`src/rtl/apb_wide_register_array_if.sv`:
```
`default_nettype none
// +----------------------------------------------------------------------------+
// | Module      : apb_wide_register_array_if                                    |
// | Description : APB4 bus bundle shared by the wide register array and its     |
// |               requester.                                                    |
// |   psel    : select             (master -> slave)                            |
// |   penable : enable / access    (master -> slave)                            |
// |   pwrite  : 1 = write          (master -> slave)                            |
// |   paddr   : byte address       (master -> slave), ADDRESS_WIDTH bits        |
// |   pwdata  : write data         (master -> slave), 32 bits                   |
// |   pstrb   : write byte strobes (master -> slave), 4 bits                    |
// |   pready  : transfer complete  (slave -> master)                            |
// |   prdata  : read data          (slave -> master), 32 bits                   |
// |   pslverr : transfer error     (slave -> master)                            |
// | Revision    : 1.0 - initial release                                         |
// +----------------------------------------------------------------------------+
interface apb_wide_register_array_if #(
  parameter int unsigned ADDRESS_WIDTH = 8
);
  logic                     psel;
  logic                     penable;
  logic                     pwrite;
  logic [ADDRESS_WIDTH-1:0] paddr;
  logic [31:0]              pwdata;
  logic [3:0]               pstrb;
  logic                     pready;
  logic [31:0]              prdata;
  logic                     pslverr;

  modport master (
    output psel, penable, pwrite, paddr, pwdata, pstrb,
    input  pready, prdata, pslverr
  );

  modport slave (
    input  psel, penable, pwrite, paddr, pwdata, pstrb,
    output pready, prdata, pslverr
  );
endinterface
`default_nettype wire

```
`src/rtl/apb_wide_register_array.sv`:
```
`default_nettype none
// +----------------------------------------------------------------------------+
// | Module      : apb_wide_register_array                                       |
// | Description : APB4 slave holding NUM_REGS 64-bit registers, each accessed   |
// |               as two 32-bit halves (low at 8*i, high at 8*i+4), with        |
// |               programmable wait states.                                     |
// |   i_clk   : clock, rising edge                                              |
// |   i_rst_n : asynchronous active-low reset                                   |
// |   apb     : APB4 slave modport (psel/penable/pwrite/paddr/pwdata/pstrb in,  |
// |             pready/prdata/pslverr out)                                      |
// |   o_value : current contents of all registers                               |
// | Option      : RGGEN_WIDE_REGISTER_ATOMIC_EN enables coherent 64-bit access  |
// |               through a low-word write stage and a high-word read snapshot. |
// | Revision    : 1.0 - initial release                                         |
// +----------------------------------------------------------------------------+
module apb_wide_register_array #(
  parameter int unsigned NUM_REGS          = 8,
  parameter int unsigned ADDRESS_WIDTH     = 8,
  parameter int unsigned WAIT_STATES       = 0,
  parameter logic [63:0] INITIAL_VALUE     = 64'h0,
  parameter bit          ERROR_STATUS      = 1'b0,
  parameter logic [31:0] DEFAULT_READ_DATA = 32'h0
) (
  input  logic                       i_clk,
  input  logic                       i_rst_n,
  apb_wide_register_array_if.slave   apb,
  output logic [NUM_REGS-1:0][63:0]  o_value
);

  localparam int unsigned            IDX_W      = (NUM_REGS > 1) ? $clog2(NUM_REGS) : 1;
  localparam logic [2:0]             WS         = 3'(WAIT_STATES);
  localparam logic [ADDRESS_WIDTH-1:0] NUM_REGS_A = ADDRESS_WIDTH'(NUM_REGS);

  typedef enum logic [0:0] {
    ST_IDLE   = 1'b0,
    ST_ACCESS = 1'b1
  } state_e;

  state_e      state_q, state_d;
  logic [2:0]  cnt_q, cnt_d;
  logic        pready;

  logic [NUM_REGS-1:0][63:0] value_q, value_d;

  // Replace only the strobed bytes of a word.
  function automatic logic [31:0] f_merge(input logic [31:0] old_word,
                                          input logic [31:0] new_word,
                                          input logic [3:0]  strb);
    logic [31:0] res;
    for (int b = 0; b < 4; b++) begin
      res[8*b +: 8] = strb[b] ? new_word[8*b +: 8] : old_word[8*b +: 8];
    end
    return res;
  endfunction

  // ---------------------------------------------------------------------------
  // Transfer FSM
  // ---------------------------------------------------------------------------
  always_ff @(posedge i_clk or negedge i_rst_n) begin
    if (!i_rst_n) begin
      state_q <= ST_IDLE;
      cnt_q   <= 3'd0;
    end else begin
      state_q <= state_d;
      cnt_q   <= cnt_d;
    end
  end

  always_comb begin
    state_d = state_q;
    cnt_d   = cnt_q;
    pready  = 1'b0;
    case (state_q)
      ST_IDLE: begin
        if (apb.psel && !apb.penable) begin
          state_d = ST_ACCESS;
          cnt_d   = 3'd0;
        end
      end
      ST_ACCESS: begin
        if (!apb.psel) begin
          // Master abandoned the transfer: nothing is committed.
          state_d = ST_IDLE;
          cnt_d   = 3'd0;
        end else if (cnt_q == WS) begin
          pready  = 1'b1;
          state_d = ST_IDLE;
          cnt_d   = 3'd0;
        end else begin
          cnt_d = cnt_q + 3'd1;
        end
      end
      default: begin
        state_d = ST_IDLE;
        cnt_d   = 3'd0;
      end
    endcase
  end

  // ---------------------------------------------------------------------------
  // Address decode
  // ---------------------------------------------------------------------------
  logic [ADDRESS_WIDTH-1:0] w_word_addr;
  logic                     w_hit;
  logic [IDX_W-1:0]         w_idx;
  logic                     w_hi;
  logic                     w_wr_commit;
  logic [63:0]              w_live;
  logic [31:0]              w_merged_lo;
  logic [31:0]              w_merged_hi;
  logic [31:0]              w_rd_word;

  assign w_word_addr = apb.paddr >> 3;
  assign w_hit       = (w_word_addr < NUM_REGS_A);
  assign w_idx       = w_word_addr[IDX_W-1:0];
  assign w_hi        = apb.paddr[2];
  assign w_wr_commit = pready && apb.pwrite && w_hit;
  assign w_live      = value_q[w_idx];
  assign w_merged_lo = f_merge(w_live[31:0],  apb.pwdata, apb.pstrb);
  assign w_merged_hi = f_merge(w_live[63:32], apb.pwdata, apb.pstrb);

`ifdef RGGEN_WIDE_REGISTER_ATOMIC_EN
  logic             wstage_valid_q, wstage_valid_d;
  logic [IDX_W-1:0] wstage_idx_q,   wstage_idx_d;
  logic [31:0]      wstage_data_q,  wstage_data_d;
  logic             rstage_valid_q, rstage_valid_d;
  logic [IDX_W-1:0] rstage_idx_q,   rstage_idx_d;
  logic [31:0]      rstage_data_q,  rstage_data_d;
  logic             w_rd_done;

  assign w_rd_done = pready && !apb.pwrite && w_hit;

  always_comb begin
    value_d        = value_q;
    wstage_valid_d = wstage_valid_q;
    wstage_idx_d   = wstage_idx_q;
    wstage_data_d  = wstage_data_q;
    rstage_valid_d = rstage_valid_q;
    rstage_idx_d   = rstage_idx_q;
    rstage_data_d  = rstage_data_q;
    if (w_wr_commit) begin
      if (!w_hi) begin
        // Low half is held back until the matching high half arrives.
        wstage_valid_d = 1'b1;
        wstage_idx_d   = w_idx;
        wstage_data_d  = w_merged_lo;
      end else if (wstage_valid_q && (wstage_idx_q == w_idx)) begin
        value_d[w_idx] = {w_merged_hi, wstage_data_q};
        wstage_valid_d = 1'b0;
      end else begin
        value_d[w_idx][63:32] = w_merged_hi;
      end
    end
    if (w_rd_done && !w_hi) begin
      // Freeze the high half so the following high read is coherent.
      rstage_valid_d = 1'b1;
      rstage_idx_d   = w_idx;
      rstage_data_d  = w_live[63:32];
    end
  end

  always_ff @(posedge i_clk or negedge i_rst_n) begin
    if (!i_rst_n) begin
      wstage_valid_q <= 1'b0;
      wstage_idx_q   <= '0;
      wstage_data_q  <= 32'h0;
      rstage_valid_q <= 1'b0;
      rstage_idx_q   <= '0;
      rstage_data_q  <= 32'h0;
    end else begin
      wstage_valid_q <= wstage_valid_d;
      wstage_idx_q   <= wstage_idx_d;
      wstage_data_q  <= wstage_data_d;
      rstage_valid_q <= rstage_valid_d;
      rstage_idx_q   <= rstage_idx_d;
      rstage_data_q  <= rstage_data_d;
    end
  end

  always_comb begin
    if (!w_hi) begin
      w_rd_word = w_live[31:0];
    end else if (rstage_valid_q && (rstage_idx_q == w_idx)) begin
      w_rd_word = rstage_data_q;
    end else begin
      w_rd_word = w_live[63:32];
    end
  end
`else
  always_comb begin
    value_d = value_q;
    if (w_wr_commit) begin
      if (w_hi) begin
        value_d[w_idx][63:32] = w_merged_hi;
      end else begin
        value_d[w_idx][31:0] = w_merged_lo;
      end
    end
  end

  assign w_rd_word = w_hi ? w_live[63:32] : w_live[31:0];
`endif

  always_ff @(posedge i_clk or negedge i_rst_n) begin
    if (!i_rst_n) begin
      value_q <= {NUM_REGS{INITIAL_VALUE}};
    end else begin
      value_q <= value_d;
    end
  end

  // ---------------------------------------------------------------------------
  // Outputs
  // ---------------------------------------------------------------------------
  assign apb.pready  = pready;
  assign apb.prdata  = !pready ? 32'h0 : (w_hit ? w_rd_word : DEFAULT_READ_DATA);
  assign apb.pslverr = pready && !w_hit && ERROR_STATUS;
  assign o_value     = value_q;

endmodule
`default_nettype wire

```
`src/flat_wrapper.sv`:
```
// flat-port wrapper written by rule: the top's interface ports become plain ports
module apb_wide_register_array_flat 
#(
  parameter int unsigned NUM_REGS          = 8,
  parameter int unsigned ADDRESS_WIDTH     = 8,
  parameter int unsigned WAIT_STATES       = 0,
  parameter logic [63:0] INITIAL_VALUE     = 64'h0,
  parameter bit          ERROR_STATUS      = 1'b0,
  parameter logic [31:0] DEFAULT_READ_DATA = 32'h0
)
  (i_clk, i_rst_n, o_value, apb_psel, apb_penable, apb_pwrite, apb_paddr, apb_pwdata, apb_pstrb, apb_pready, apb_prdata, apb_pslverr);
  apb_wide_register_array_if #(.ADDRESS_WIDTH(ADDRESS_WIDTH)) apb_i ();
  input  logic i_clk;
  input  logic i_rst_n;
  output logic [NUM_REGS-1:0][63:0] o_value;
  input wire logic [$bits(apb_i.psel)-1:0] apb_psel;
  input wire logic [$bits(apb_i.penable)-1:0] apb_penable;
  input wire logic [$bits(apb_i.pwrite)-1:0] apb_pwrite;
  input wire logic [$bits(apb_i.paddr)-1:0] apb_paddr;
  input wire logic [$bits(apb_i.pwdata)-1:0] apb_pwdata;
  input wire logic [$bits(apb_i.pstrb)-1:0] apb_pstrb;
  output wire logic [$bits(apb_i.pready)-1:0] apb_pready;
  output wire logic [$bits(apb_i.prdata)-1:0] apb_prdata;
  output wire logic [$bits(apb_i.pslverr)-1:0] apb_pslverr;
  assign apb_i.psel = apb_psel;
  assign apb_i.penable = apb_penable;
  assign apb_i.pwrite = apb_pwrite;
  assign apb_i.paddr = apb_paddr;
  assign apb_i.pwdata = apb_pwdata;
  assign apb_i.pstrb = apb_pstrb;
  assign apb_pready = apb_i.pready;
  assign apb_prdata = apb_i.prdata;
  assign apb_pslverr = apb_i.pslverr;
  apb_wide_register_array #(.NUM_REGS(NUM_REGS), .ADDRESS_WIDTH(ADDRESS_WIDTH), .WAIT_STATES(WAIT_STATES), .INITIAL_VALUE(INITIAL_VALUE), .ERROR_STATUS(ERROR_STATUS), .DEFAULT_READ_DATA(DEFAULT_READ_DATA)) u_core (.i_clk(i_clk), .i_rst_n(i_rst_n), .apb(apb_i), .o_value(o_value));
endmodule
```
`config.mk`:
```
export PLATFORM = asap7
export DESIGN_NAME = apb_wide_register_array_flat
export DESIGN_NICKNAME = d
export VERILOG_FILES = /design/src/rtl/apb_wide_register_array_if.sv /design/src/rtl/apb_wide_register_array.sv /design/src/flat_wrapper.sv
export SDC_FILE = /design/constraint.sdc
export NUM_CORES = 1
export LEC_CHECK = 0
export BUFFER_PORTS_ARGS = -buffer_cell BUFx2_ASAP7_75t_R
export CAP_MARGIN = 20
export CORE_AREA = 0.8 0.8 28.9 29.1
export CORNER = BC
export DETAILED_ROUTE_END_ITERATION = 10
export DIE_AREA = 0 0 29.7 29.9
export GPL_ROUTABILITY_DRIVEN = 1
export PLACE_DENSITY = 0.83
export SLEW_MARGIN = 20
export SYNTH_ARGS = -nofsm -noshare
export SYNTH_HDL_FRONTEND = slang
export SYNTH_SLANG_ARGS = --single-unit
export TNS_END_PERCENT = 30
```
`constraint.sdc`:
```
# times in ps, capacitances in fF
create_clock -name i_clk -period 454 [get_ports i_clk]
set_clock_uncertainty 15 [all_clocks]
set_input_delay 45.4 -clock i_clk [delete_from_list [all_inputs] [get_ports i_clk]]
set_output_delay 45.4 -clock i_clk [all_outputs]
set_load 0.5 [all_outputs]
```
==> flow_summary.toml <==
[worst_hold_path]
hold_path_class = "in2reg"

[yosys]
synth_cells = 3151
ys_seq_area_frac = 0.4562
yosysWarnings = 1
synth_area_per_cell_um2 = 0.1361
synth_cell_type_count = 36
yosys_register_bits = 516
syn_area_um2 = 428.7

[cts]
cts_buffer_depth = 3
root_buffer = "BUFx8"
clkSinkCount = 516
clk_latency_ps = 77
path_clk_slew_ps = 18
cts_tree = "done"
htree_num_levels = 1
post-cts-setup-buffer-count = 0
cts_inserted_buffers = 27
cts_resized = 0
holdBufCountCts = 12

[floorplanning]
chipWidth_um = 29.70
die_y_um = 29.90
dieArea_um2 = 888.0
start_util = 0.5437
core_area_um2 = 788.5
ios = 595
rows = 104

[power]
vdd_ir_drop_max_uv = 4626
p_leak_nw = 316.1
power_mw = 3.720
powerDensity_nw_per_um2 = 7445

[place]
hpwl_mm = 9.329
dp.cells = 4362
portBuffers = 591
gp_congestion = 0.5967
post_dp_cell_area_um2 = 487.4

[timing]
hold_ws_ps = 4.855
fin_crit_sh = 0.9706
finalCriticalPeriod_ps = 440.7
hold_viol_final = 0
finalSetupTns_ps = 0
finalSetupViolCount = 0
worst_pin_slew_ps = 241.0
slew_viol_final = 0
fmax_mhz = 2269
rsz0062_at_grt = "no"
relSlewSlack = 0.2470

[worst_setup_path]
crit_fanout = 84
end_kind = "primary output"
crit_type = "in2out"
required_ps = 394
arrival_ps = 380
start_kind = "primary input"

[global_route]
grt_usage = 0.1646
grt_pass1_wl_mm = 17.96
grt_start_max_net_pins = 103
grt_pass1_vias = 29220
grt_overflow = 0

[final_layout]
finalNonFillerCells = 4423
area_delta_synth_final_pct = 16.55
nets = 4192
drive_above_1_share = 0.3287
n_antenna_cell = 0
fin_area_um2 = 499.7

[detailed_routing]
drt_pass1_iterations = 6
num_vias = 33869
ant_nets = 0
routed_wl_mm = 12.63
wl_per_cell_um = 2.855
drtIter0Drc = 988
drc = 0
via_per_inst = 7.657

[status]
status = "completed"

[run]
max_cap_violations = 0
## critical path, cell delays in order
cell,delay [ps]
BUFx8,22
BUFx6f,48
OA211x2,58
AO21x1,22
OR2x2,22
AO22x1,22
BUFx2,15
## layout make-up
class | instances | area (um2)
Clock buffer | 41 | 10.28
Clock inverter | 7 | 0.8019
Fill cell | 4063 | 288.8
Inverter | 533 | 23.37
Multi-Input combinational cell | 1877 | 187.3
Sequential cell | 516 | 195.6
Tap cell | 261 | 7.611
Tie cell | 517 | 22.61
Timing Repair Buffer | 671 | 52.15
## synthesized netlist by cell type, drive strengths merged
cell type | instances | share of area
AND3 | 21 | 0.0043
AO221 | 21 | 0.0071
BUF | 223 | 0.053
OA31 | 61 | 0.031
OAI22 | 38 | 0.013
OA21 | 56 | 0.013
AND5 | 2 | 0.0014
INV | 533 | 0.055
OR3 | 8 | 0.0016
OAI21 | 3 | 0.00082
AO31 | 1 | 0.00054
NOR2 | 575 | 0.12
AND2 | 17 | 0.0037
OR2 | 76 | 0.016
NAND2 | 183 | 0.037
TIEHI | 1 | 0.00010
AOI21 | 8 | 0.0022
OR4 | 1 | 0.00024
TIELO | 1 | 0.00010
DFFASRHQN | 516 | 0.46
AO21 | 647 | 0.14
AND4 | 27 | 0.0064
AO22 | 23 | 0.0070
AOI211 | 2 | 0.00082
OA22 | 4 | 0.0014
OA211 | 90 | 0.024
AO32 | 13 | 0.0035
## cell usage in the layout, fill, tap and decap left out, types with 76 or more instances in the layout
cell type	synthesis	final
AO21x1	325	325
AO21x2	322	322
BUFx2	115	606
DFFASRHQNx1	516	516
INVx1	530	530
NAND2x1	182	182
NOR2x1	575	575
OA211x2	90	90
OR2x2	76	76
TIEHIx1	1	516
## logic make-up (layout without fill, tap and decap cells)
kind of cell,after synthesis,count (layout),share of synthesized area
AO/OA/AOI/OAI,967,967,0.2482
AND/OR/NAND/NOR,910,910,0.1880
buffers and inverters,756,1252,0.1073
flip-flops,516,516,0.4562
other,2,517,0.0002040
## metrics by stage
step	util	worst slack, ps
6_report	0.6337	13.34
4_1_cts	0.6333	60.14
5_1_grt	0.6337	39.92
3_5_place_dp	0.6182	89.33
3_3_place_gp	0.6182	95.49
2_1_floorplan	-	211.7
## sequential cells by signal (all words and copies together), names as in the netlist
name            cells
u_core.state_q      1
u_core.o_value    512
u_core.cnt_q        3
## layer usage
layer,global-route usage,wire length (um),vias to the layer above
M3,0.3506,6343,3467
M1,-,-,11524
M7,0,0,-
M6,0.0009891,12,0
M5,0.03610,495,10
M4,0.05251,2152,498
M2,0.3646,3624,18370
## power by group
group	switching [mW]	internal, mW
registers	0.0923	1.62
logic	0.411	0.348
clock network	0.612	0.639
total	1.11	2.60
## worst paths after layout
check / from / to / slack [ps] / depth (start not counted)
min in group asynchronous: i_rst_n / u_core.o_value[294]$_DFFE_PN0P_ / 6 / 5
max in group asynchronous: i_rst_n / u_core.o_value[410]$_DFFE_PN0P_ / 320 / 5
worst min register to register: u_core.o_value[388]$_DFFE_PN0P_ / u_core.o_value[388]$_DFFE_PN0P_ / 27 / 1
worst min-delay path: apb_pwdata[16] / u_core.o_value[464]$_DFFE_PN0P_ / 5 / 5
worst max-delay path: apb_paddr[3] / apb_prdata[0] / 13 / 7
worst max register to register: u_core.cnt_q[1]$_DFFE_PN0P_ / u_core.o_value[214]$_DFFE_PN0P_ / 157 / 6
Power figures use the tool's default switching activity.
